File: src/rtl/vending_change_scheduler.sv
// Change-return sequencer: greedy 1000/500/100 coins limited by inventory.
// Optional ejector stall timeout enabled by defining CHANGE_TIMEOUT_EN.
module vending_change_scheduler #(
    parameter int TOTAL_BITS     = 31,
    parameter int INV_BITS       = 8,
    parameter int INV_INIT       = 10,
    parameter int TIMEOUT_CYCLES = 15
) (
    input  logic                  clk,
    input  logic                  reset,
    input  logic                  i_req_valid,
    input  logic [TOTAL_BITS-1:0] i_req_amount,
    output logic                  o_req_ready,
    input  logic [2:0]            i_coin_refill,
    output logic [2:0]            o_return_coin,
    input  logic                  i_eject_ready,
    output logic                  o_busy,
    output logic                  o_done,
    output logic [TOTAL_BITS-1:0] o_shortfall,
    output logic                  o_timeout,
    output logic [INV_BITS-1:0]   o_inv_100,
    output logic [INV_BITS-1:0]   o_inv_500,
    output logic [INV_BITS-1:0]   o_inv_1000
);

    typedef enum logic [1:0] {
        S_IDLE,
        S_SELECT,
        S_EJECT,
        S_DONE
    } state_t;

    localparam logic [TOTAL_BITS-1:0] VAL_100  = TOTAL_BITS'(100);
    localparam logic [TOTAL_BITS-1:0] VAL_500  = TOTAL_BITS'(500);
    localparam logic [TOTAL_BITS-1:0] VAL_1000 = TOTAL_BITS'(1000);
    localparam logic [INV_BITS-1:0]   INV_RST  = INV_BITS'(INV_INIT);

    state_t                state;
    state_t                next_state;
    logic [TOTAL_BITS-1:0] remaining;
    logic [2:0]            pick;
    logic [TOTAL_BITS-1:0] coin_val;
    logic                  handshake;
    logic                  accept;
    logic                  timeout_hit;
    logic [2:0]            dec;

    assign accept    = (state == S_IDLE) && i_req_valid;
    assign handshake = (state == S_EJECT) && i_eject_ready;
    assign dec       = handshake ? o_return_coin : 3'b000;

    // Largest denomination that fits the remainder and is in stock
    always_comb begin
        pick = 3'b000;
        if (remaining >= VAL_1000 && o_inv_1000 != '0) begin
            pick = 3'b100;
        end else if (remaining >= VAL_500 && o_inv_500 != '0) begin
            pick = 3'b010;
        end else if (remaining >= VAL_100 && o_inv_100 != '0) begin
            pick = 3'b001;
        end
    end

    // Face value of the coin currently offered to the ejector
    always_comb begin
        coin_val = '0;
        unique case (1'b1)
            o_return_coin[2]: coin_val = VAL_1000;
            o_return_coin[1]: coin_val = VAL_500;
            o_return_coin[0]: coin_val = VAL_100;
            default:          coin_val = '0;
        endcase
    end

`ifdef CHANGE_TIMEOUT_EN
    localparam int CNT_BITS = $clog2(TIMEOUT_CYCLES + 1);

    logic [CNT_BITS-1:0] stall_cnt;
    logic                timeout_q;

    assign timeout_hit = (state == S_EJECT) && !i_eject_ready &&
                         (stall_cnt == CNT_BITS'(TIMEOUT_CYCLES - 1));
    assign o_timeout   = timeout_q;

    // Consecutive stalled EJECT cycles; cleared on handshake or exit
    always_ff @(posedge clk) begin
        if (reset) begin
            stall_cnt <= '0;
        end else if (state == S_EJECT && !i_eject_ready && !timeout_hit) begin
            stall_cnt <= stall_cnt + 1'b1;
        end else begin
            stall_cnt <= '0;
        end
    end

    // Timeout flag lives until the next request is accepted
    always_ff @(posedge clk) begin
        if (reset) begin
            timeout_q <= 1'b0;
        end else if (accept) begin
            timeout_q <= 1'b0;
        end else if (timeout_hit) begin
            timeout_q <= 1'b1;
        end
    end
`else
    assign timeout_hit = 1'b0;
    assign o_timeout   = 1'b0;
`endif

    // State register
    always_ff @(posedge clk) begin
        if (reset) begin
            state <= S_IDLE;
        end else begin
            state <= next_state;
        end
    end

    // Next-state logic
    always_comb begin
        next_state = state;
        unique case (state)
            S_IDLE:   if (i_req_valid) next_state = S_SELECT;
            S_SELECT: next_state = (pick != 3'b000) ? S_EJECT : S_DONE;
            S_EJECT: begin
                if (handshake) begin
                    next_state = S_SELECT;
                end else if (timeout_hit) begin
                    next_state = S_DONE;
                end
            end
            S_DONE:   next_state = S_IDLE;
            default:  next_state = S_IDLE;
        endcase
    end

    // State-decoded handshake and status outputs
    always_comb begin
        o_req_ready = (state == S_IDLE);
        o_busy      = (state != S_IDLE);
        o_done      = (state == S_DONE);
    end

    // Remainder, offered coin and shortfall datapath
    always_ff @(posedge clk) begin
        if (reset) begin
            remaining     <= '0;
            o_return_coin <= 3'b000;
            o_shortfall   <= '0;
        end else begin
            unique case (state)
                S_IDLE: begin
                    if (i_req_valid) begin
                        remaining   <= i_req_amount;
                        o_shortfall <= '0;
                    end
                end
                S_SELECT: begin
                    o_return_coin <= pick;
                    if (pick == 3'b000) begin
                        o_shortfall <= remaining;
                    end
                end
                S_EJECT: begin
                    if (handshake) begin
                        remaining     <= remaining - coin_val;
                        o_return_coin <= 3'b000;
                    end else if (timeout_hit) begin
                        o_return_coin <= 3'b000;
                        o_shortfall   <= remaining;
                    end
                end
                default: begin
                end
            endcase
        end
    end

    function automatic logic [INV_BITS-1:0] inv_step(
        input logic [INV_BITS-1:0] cur,
        input logic                inc,
        input logic                dc
    );
        if (inc && !dc) begin
            return (cur == '1) ? cur : cur + 1'b1;
        end else if (dc && !inc) begin
            return cur - 1'b1;
        end
        return cur;
    endfunction

    // Inventory: refill strobes add, dispensed coins subtract
    always_ff @(posedge clk) begin
        if (reset) begin
            o_inv_100  <= INV_RST;
            o_inv_500  <= INV_RST;
            o_inv_1000 <= INV_RST;
        end else begin
            o_inv_100  <= inv_step(o_inv_100,  i_coin_refill[0], dec[0]);
            o_inv_500  <= inv_step(o_inv_500,  i_coin_refill[1], dec[1]);
            o_inv_1000 <= inv_step(o_inv_1000, i_coin_refill[2], dec[2]);
        end
    end

endmodule
File: config.mk
export PLATFORM = asap7
export DESIGN_NAME = vending_change_scheduler
export DESIGN_NICKNAME = d
export VERILOG_FILES = /design/src/rtl/vending_change_scheduler.sv
export SDC_FILE = /design/constraint.sdc
export NUM_CORES = 1
export LEC_CHECK = 0
export BUFFER_PORTS_ARGS = -buffer_cell BUFx2_ASAP7_75t_R
export CORE_MARGIN = 2.5
export CORE_UTILIZATION = 50
export CORNER = BC
export CTS_CLUSTER_SIZE = 16
export DETAILED_ROUTE_END_ITERATION = 8
export MAX_ROUTING_LAYER = M5
export PLACE_DENSITY_LB_ADDON = 0.25
export SETUP_SLACK_MARGIN = 5.0
export SYNTH_ARGS = -nofsm -noshare
export SYNTH_HDL_FRONTEND = slang
export SYNTH_SLANG_ARGS = --single-unit
File: constraint.sdc
# times in ps, capacitances in fF
create_clock -name clk -period 300 [get_ports clk]
set_input_delay 60 -clock clk [delete_from_list [all_inputs] [get_ports clk]]
set_output_delay 60 -clock clk [all_outputs]
set_load 2 [all_outputs]
==> metrics.txt, run 1 <==
CTS Sinks 91; asr flop ratio synth 0%; io pins 100; CP startpoint kind flip-flop; final setup violating endpoints 0; TNS Setup 0 ps; fraction of power spent switching nets 32.5%; Yosys cell types 44; hold crit path type primary input to flip-flop; part of the Yosys area used for sequential elements 29.1%; grt total ovfl 0; outcome completed; M2 Usage GRT 17.3%; top cells by area, synth DFFHQNx1, OA21x2, OR3x1; All-Layer GR Usage 9.77%; post-route ant nets 0; Syn Inst Count 755; vias 7087; xor/xnor cell area share of the yosys netlist 5.27%; CTS tree built; synthesized area 91.3 µm²; net switching power 417 µW; die width 18.5 µm; fin crit share 92.0%; VDD IR max 4.49 mV; Critical Path Fanout Max 19; CP Class flip-flop to flip-flop; CP Capture Type flip-flop; CTS Buffer Depth 2; ant diodes 0; Synth area leader DFFHQNx1; fillcell total 933; drt total wl 2170 µm; Power Density 12500 mW/mm²; PortBufs 98; Die Y 18.5 µm; Adder-Cell Fraction of Synth Area 1.34%; Hold Crit Depth 2; fmax 3620 MHz; Clock Skew 3.81 ps; global-route M3 utilization 14.2%; grt M4 use 3.15%; Non-Filler Instances 951; postcts setup bufs 0; Internal Power 866 µW; Max Cap Viol 0; clock-pin slew on the worst setup and hold paths 21 ps; Pleak 0.0696 µW; area of the multi-input gates 55.0 µm²; syn avg cell area 0.121 µm²; Commonest cells post-synth INVx1, DFFHQNx1, OA21x2, OR3x1, AND2x2; Top Usage Layer GRT M2; first-pass detailed-route iteration total 4; # rows 49; Design Area, Final 103 µm²; RSZ-0062 raised after global routing false; hpwl dp 1650 µm; R2R depth 8; Worst Path Arrival 312 ps; Compound-Gate Fraction of Synth Area 20.6%; simple-gate portion of the synthesized area 32.9%; Largest stage delay, worst path 51 ps; Seq pwr share 40.7%; combinational family with the most area after synthesis simple AND/OR/NAND/NOR gates; clock power share 26.1%; CTS Buf Count 9; Syn. warnings 1; max-slew violations 0; GP Congestion 0.624; largest net degree at the start of global routing 62; most frequent CP cell AND4x1; Worst path slowest cell DFFHQNx1; DP Worst Slack 6.75 ps; total area of sequential cells 26.5 µm²; post-layout min period 276 ps; # hold bufs at CTS 0; cell area after placement 100 µm²; Slew headroom 36.2%; launching point of the worst reg2reg path remaining[25]; Worst-Margin Slew 204 ps; H-tree depth 3; die footprint 343 µm²; R2R setup slack 24 ps; critical-path cell list AND5x2, AND4x1, AND4x1, AND4x1, OAI21x1, BUFx6f, OA21x2, NOR2x2; total core area 178 µm²; fraction of layout cells with a size suffix above 1 41.6%; Final Net Count 892; Final WS setup 23.9 ps; Synth Register Bits 91; Clock Latency Late Sink 49 ps; Critical Path RT 336 ps; Synth top area share 29.1%; number of global-route vias before repair 6511; most common cell in the netlist INVx1; root buffer selected by CTS BUFx4; placed cells 935; ys flop type DFFHQNx1; first-pass GRT wire length 3390 µm; initial core utilization 51.3%; WL per Instance 2.28 µm; Initial DRC Count 267; logic gate share of total power 33.2%; Area Growth Syn to Fin 12.3%; final hold vios 0; CTS resizes 0; hold path start i_req_amount[0]; # DRC 0; Net Count, Synth 799; Endpoint, Worst Hold remaining[0]; Vias/cell 7.45; worst r2r dst o_shortfall[29]
==> cell families (layout without fill, tap and decap cells) <==
logic type | after synthesis | after routing
fa+ha+maj | 6 | 6
simple gates | 299 | 299
compound gates | 169 | 169
other cells | 1 | 1
flops | 91 | 91
buf+inv | 159 | 257
xor+xnor | 30 | 30
==> cell type report <==
type                    count  share of cell area (%)
clock buffers              14                    1.92
clock inverters             2                   0.142
inverters                  98                    4.38
multi-input cells         504                    53.6
well taps                  98                    2.79
tie cells                   1                  0.0426
repair buffers            143                    11.3
flip-flops and latches     91                    25.9
==> through the flow <==
step                utilization (%)  total power, µW  hold slack [ps]
finish                         57.7             1280             29.4
global route                   57.7             1310             26.5
CTS                            57.7             1280             27.4
detailed placement             56.5              961             50.7
global placement               56.5              957             50.6
floorplan                         -              898             49.2
==> critical path, delay by kind of cell (launching register included) <==
family | cells | cell delay (ps)
AND/OR/NAND/NOR | 5 | 133
buffers and inverters | 1 | 26
flip-flops | 1 | 51
AO/OA/AOI/OAI | 2 | 47
==> metal layers <==
metal	wire length, µm	part of all wire, %
M2	851	39
M3	994	46
M4	256	12
M5	68	3.1
M6	0	0
M7	0	0
==> power groups by stage <==
stage | combinational, µW | clock, µW | sequential [µW]
after floorplan | 365 | 0 | 534
after global placement | 417 | 0 | 540
after detailed placement | 421 | 0 | 540
after CTS | 423 | 335 | 522
after global routing | 440 | 349 | 524
final | 426 | 334 | 523
==> cell usage in the layout, fill, tap and decap left out, types with 10 or more instances in the layout <==
cell      Yosys  layout
BUFx2        43     100
INVx1        95      94
DFFHQNx1     91      91
OR3x1        57      57
OA21x2       57      57
AND2x2       44      44
AO21x1       42      42
BUFx3         7      37
AND4x1       35      35
AND3x1       34      34
NOR2x2       30      30
NAND2x1      26      26
XNOR2x2      24      24
NOR2x1       22      22
OR4x1        16      16
OAI21x1      13      13
AOI21x1      13      13
OR2x2        10      10
AND5x1       10      10
OA211x2      10      10
==> how the worst max path moves through the flow <==
stage	cells after the start	from	endpoint
floorplan	11	i_eject_ready	o_inv_500[5]
global placement	11	i_eject_ready	o_inv_100[5]
detailed placement	11	i_eject_ready	o_inv_100[5]
CTS	8	remaining[25]	o_shortfall[29]
global route	8	remaining[25]	o_shortfall[29]
finish	8	remaining[25]	o_shortfall[29]
==> state kept, by name, summed over array words and instances (netlist names) <==
signal and flops:
o_inv_500 8, o_inv_100 8, o_return_coin 3, o_shortfall 31
remaining 31, state 2, o_inv_1000 8
Note: power is estimated with default switching activity, not from simulation.
==> run 2: changes to the inputs <==
- GPL_ROUTABILITY_DRIVEN: default -> 0
- clock period: 300 -> 240 ps (I/O delays scaled with it)
==> metrics.txt, run 2 (same netlist as run 1, synthesis figures left out) <==
outcome complete, but fails checks; die width 18.5 µm; largest net degree at the start of global routing 45; clock power share 23.9%; CP Buf/Inv Count 1; # DRC 0; Die Y 18.5 µm; Worst-Margin Slew 94.6 ps; net switching power 560 µW; commonest non-fill, non-tap cell in the layout BUFx3; worst r2r dst o_shortfall[19]; grt M4 use 3.33%; grt total ovfl 0; CTS Sinks 91; global-route M3 utilization 15.4%; fillcell total 947; Initial DRC Count 186; Non-Filler Instances 1045; Internal Power 1140 µW; most frequent CP cell OA21x2; # rows 49; Util after Layout 62.9%; R2R depth 9; Power Density 15100 mW/mm²; Seq pwr share 37.8%; Clock Latency Late Sink 49 ps; max-slew violations 0; root buffer selected by CTS BUFx4; CP Capture Type flip-flop; hpwl dp 1760 µm; H-tree depth 3; CP Class flip-flop to flip-flop; VDD IR max 4.14 mV; placed cells 1005; post-route ant nets 0; Top Usage Layer GRT M2; CTS tree built; first-pass GRT wire length 3540 µm; Hold Slack 17.7 ps; number of global-route vias before repair 6909; most frequent cells in the layout BUFx3, BUFx2, INVx1; Worst Path Arrival 292 ps; Max Cap Viol 0; Top Registers o_shortfall: 31 flops, remaining: 31 flops; post-layout min period 250 ps; CTS Buffer Depth 2; PortBufs 98; drt total wl 2340 µm; overall power after layout 1690 µW; die footprint 343 µm²; All-Layer GR Usage 10.3%; Hold Crit Depth 2; total core area 178 µm²; WL per Instance 2.24 µm; fraction of layout cells with a size suffix above 1 48.2%; Endpoint, Worst Hold remaining[1]; final hold vios 0; TNS Setup -228 ps; # hold bufs at CTS 0; Final Net Count 986; Area Growth Syn to Fin 22.5%; fraction of power spent switching nets 33.0%; io pins 100; CTS Buf Count 9; Worst path slowest cell DFFHQNx2; R2R setup slack -10 ps; vias 7546; violated checks setup timing; launching point of the worst reg2reg path remaining[3]; Clock Skew 3.53 ps; logic gate share of total power 38.2%; fin crit share 104%; Critical Path Fanout Max 6; Largest stage delay, worst path 50 ps; cell family with most CP delay compound AO/OA/AOI/OAI gates; clock-pin slew on the worst setup and hold paths 21 ps; fmax 4000 MHz; hold path start i_req_amount[1]; M2 Usage GRT 17.8%; Critical Path RT 281 ps; hold crit path type primary input to flip-flop; Pleak 0.0807 µW; critical-path cell list AND2x4, OR5x1, OA21x2, OA21x2, OA211x2, BUFx3, OR3x1, OA21x2, NOR2x2; CP startpoint kind flip-flop; ant diodes 0; Final WS setup -10.3 ps; final setup violating endpoints 37; Vias/cell 7.22; RSZ-0062 raised after global routing true; initial core utilization 51.3%; Slew headroom 70.4%; first-pass detailed-route iteration total 4
run 2: cell count changes in the layout (fill, tap and decap cells not counted), moves of 4 or more:
cell / change
AND2x2: -4
AND2x4: +4
BUFx3: +84
BUFx6f: +10
run 2: worst reg2reg max path, stage delays in order (launching register included):
cell and delay (ps):
DFFHQNx2 50, AND2x4 19, OR5x1 35, OA21x2 19
OA21x2 12, OA211x2 37, BUFx3 26, OR3x1 22
OA21x2 15, NOR2x2 7
run 2: layer usage:
| metal | wire [µm] | up-vias |
|---|---|---|
| M7 | 0 | - |
| M6 | 0 | 0 |
| M5 | 58 | 0 |
| M4 | 307 | 70 |
| M3 | 1110 | 501 |
| M2 | 861 | 4019 |
| M1 | - | 2956 |
run 2: worst max-delay path by stage:
stage	start	endpoint	cells past startpoint
2_1_floorplan	state[1]	o_inv_500[5]	11
3_3_place_gp	i_eject_ready	o_inv_100[5]	11
3_5_place_dp	i_eject_ready	o_inv_500[5]	12
4_1_cts	state[0]	o_inv_100[5]	10
5_1_grt	state[0]	o_inv_100[5]	10
6_report	remaining[3]	o_shortfall[19]	9
run 2: power by group through the flow:
stage	Combinational, µW	Sequential, µW	Clock [µW]
6_report	648	641	405
5_1_grt	669	643	422
4_1_cts	631	641	405
3_5_place_dp	615	663	0
3_3_place_gp	607	663	0
2_1_floorplan	458	668	0
run 2: what timing repair did:
action,CTS,global route
pin swaps,32,53
gates resized for setup,16,10
cloned,4,2
setup buffers,5,13
setup endpoints to repair,43,58
endpoints found under the hold margin,0,0
run 2: cell type report:
cell class | count | area, µm² | share of cell area (%)
sequential | 91 | 26.6 | 23.7
multi-input combinational | 504 | 55.6 | 49.7
tie | 1 | 0.0437 | 0.0391
clock buffer | 12 | 1.66 | 1.49
clock inverter | 4 | 0.350 | 0.313
timing repair buffer | 237 | 20.4 | 18.2
tap | 98 | 2.86 | 2.55
inverter | 98 | 4.46 | 3.99
run 2: stage by stage:
stage	area [µm²]	setup WS, ps
finish	112	-10.3
global route	112	-16.1
CTS	110	-7.53
detailed placement	107	-36.7
global placement	107	-30.2
floorplan	91.7	-47.4
==> run 3: changes to the inputs <==
- CORE_MARGIN: 2.5 -> 0.75
- clock period: 240 -> 236 ps (I/O delays scaled with it)
==> metrics.txt, run 3 (same netlist as run 1, synthesis figures left out) <==
fin crit share 107%; CTS tree built; most frequent cells in the layout BUFx3, BUFx2, INVx1; # rows 49; hold path start i_req_amount[0]; TNS Setup -433 ps; Largest stage delay, worst path 50 ps; CTS Sinks 91; die width 15.0 µm; Worst-Margin Slew 82.5 ps; Slew headroom 74.2%; Area Growth Syn to Fin 22.8%; hpwl dp 1570 µm; All-Layer GR Usage 14.6%; PortBufs 98; Util after Layout 62.8%; outcome complete, but fails checks; fmax 3970 MHz; Final Net Count 975; initial core utilization 51.1%; Clock Latency Late Sink 52 ps; critical-path cell list AND2x4, OR5x1, OA21x2, OA21x2, OA211x2, BUFx6f, OR3x1, OA21x2, NOR2x2; CTS Buffer Depth 2; clock-pin slew on the worst setup and hold paths 23 ps; routed wl M3 1020 µm; fillcell total 945; H-tree depth 3; total core area 179 µm²; M2 WL 811 µm; CTS Buf Count 9; max-slew violations 0; drt total wl 2110 µm; WL M4 230 µm; Max Cap Viol 0; Worst Path Arrival 293 ps; Critical Path Fanout Max 9; die footprint 225 µm²; fraction of layout cells with a size suffix above 1 47.6%; cell area after placement 106 µm²; overall power after layout 1830 µW; number of global-route vias before repair 6975; vias 7439; Top Registers o_shortfall: 31 flops, remaining: 31 flops; grt total ovfl 0; Clock Skew 5.18 ps; Worst path slowest cell DFFHQNx1; root buffer selected by CTS BUFx4; # DRC 0; violated checks setup timing; CP startpoint kind flip-flop; most frequent CP cell OA21x2; Die Y 15.0 µm; Pleak 0.0802 µW; Critical Path RT 278 ps; Power Density 16300 mW/mm²; CP Class flip-flop to flip-flop; Design Area, Final 112 µm²; io pins 100; post-layout min period 252 ps; final hold vios 0; CP Capture Type flip-flop; first-pass detailed-route iteration total 4; launching point of the worst reg2reg path remaining[4]; CP Launch Point remaining[4]; commonest non-fill, non-tap cell in the layout BUFx3; Vias/cell 7.19; hold crit path type primary input to flip-flop; ant diodes 0; largest net degree at the start of global routing 40; Final WS setup -15.8 ps; first-pass GRT wire length 3330 µm; Initial DRC Count 212; # hold bufs at CTS 0; VDD IR max 6.17 mV; post-route ant nets 0; WL per Instance 2.04 µm; final setup violating endpoints 41; RSZ-0062 raised after global routing true
run 3: cell types whose count changed in the layout (fill, tap and decap cells not counted), sizes merged:
cell / delta
OA31: +1
INV: -2
CKINVDC: +2
BUF: -12
run 3: critical path, delay by kind of cell, from the launching register on:
family / cells / cell delay, ps
compound gates: 4 / 82
buf+inv: 1 / 20
simple gates: 4 / 86
flops: 1 / 50
run 3: cell type report:
cell class	count	area [µm²]	area share, %
Multi-Input combinational cell	505	55.8	49.8
Sequential cell	91	26.6	23.7
Timing Repair Buffer	225	19.3	17.2
Inverter	98	4.46	3.98
Tap cell	98	2.86	2.55
Clock buffer	12	2.23	1.99
Clock inverter	4	0.875	0.780
Tie cell	1	0.0437	0.0390
run 3: report_power, final:
part / internal [µW] / switching, µW
clock network: 277 / 239
logic: 342 / 323
registers: 624 / 27.3
run 3: final timing paths:
kind	endpoint	cells past startpoint	slack (ps)
max reg2reg	o_shortfall[20]	9	-16
min reg2reg	o_shortfall[1]	2	52
min	remaining[0]	2	15
max	o_shortfall[20]	9	-16
run 3: metal layers:
metal	part of all wire, %	track usage [%]	vias to the layer above
M1	-	-	2936
M2	38	26.8	3974
M3	48	22.3	471
M4	11	2.95	58
M5	2.0	2.48	0
M6	0	-	0
M7	0	-	-
run 3: timing repair:
item,in CTS,in global routing
setup buffers,11,6
gates resized for setup,6,17
pin swaps,18,22
cloned,0,2
endpoints found under the setup margin,49,58
run 3: per-stage QoR:
step / setup slack, ps / hold WS [ps] / cells
floorplan: -50.4 / 49.3 / 755
global placement: -35.9 / 51.2 / 1001
detailed placement: -40.1 / 51.4 / 1001
CTS: -12.2 / 14.3 / 1027
global route: -20.1 / 13.5 / 1034
finish: -15.8 / 15.3 / 1034
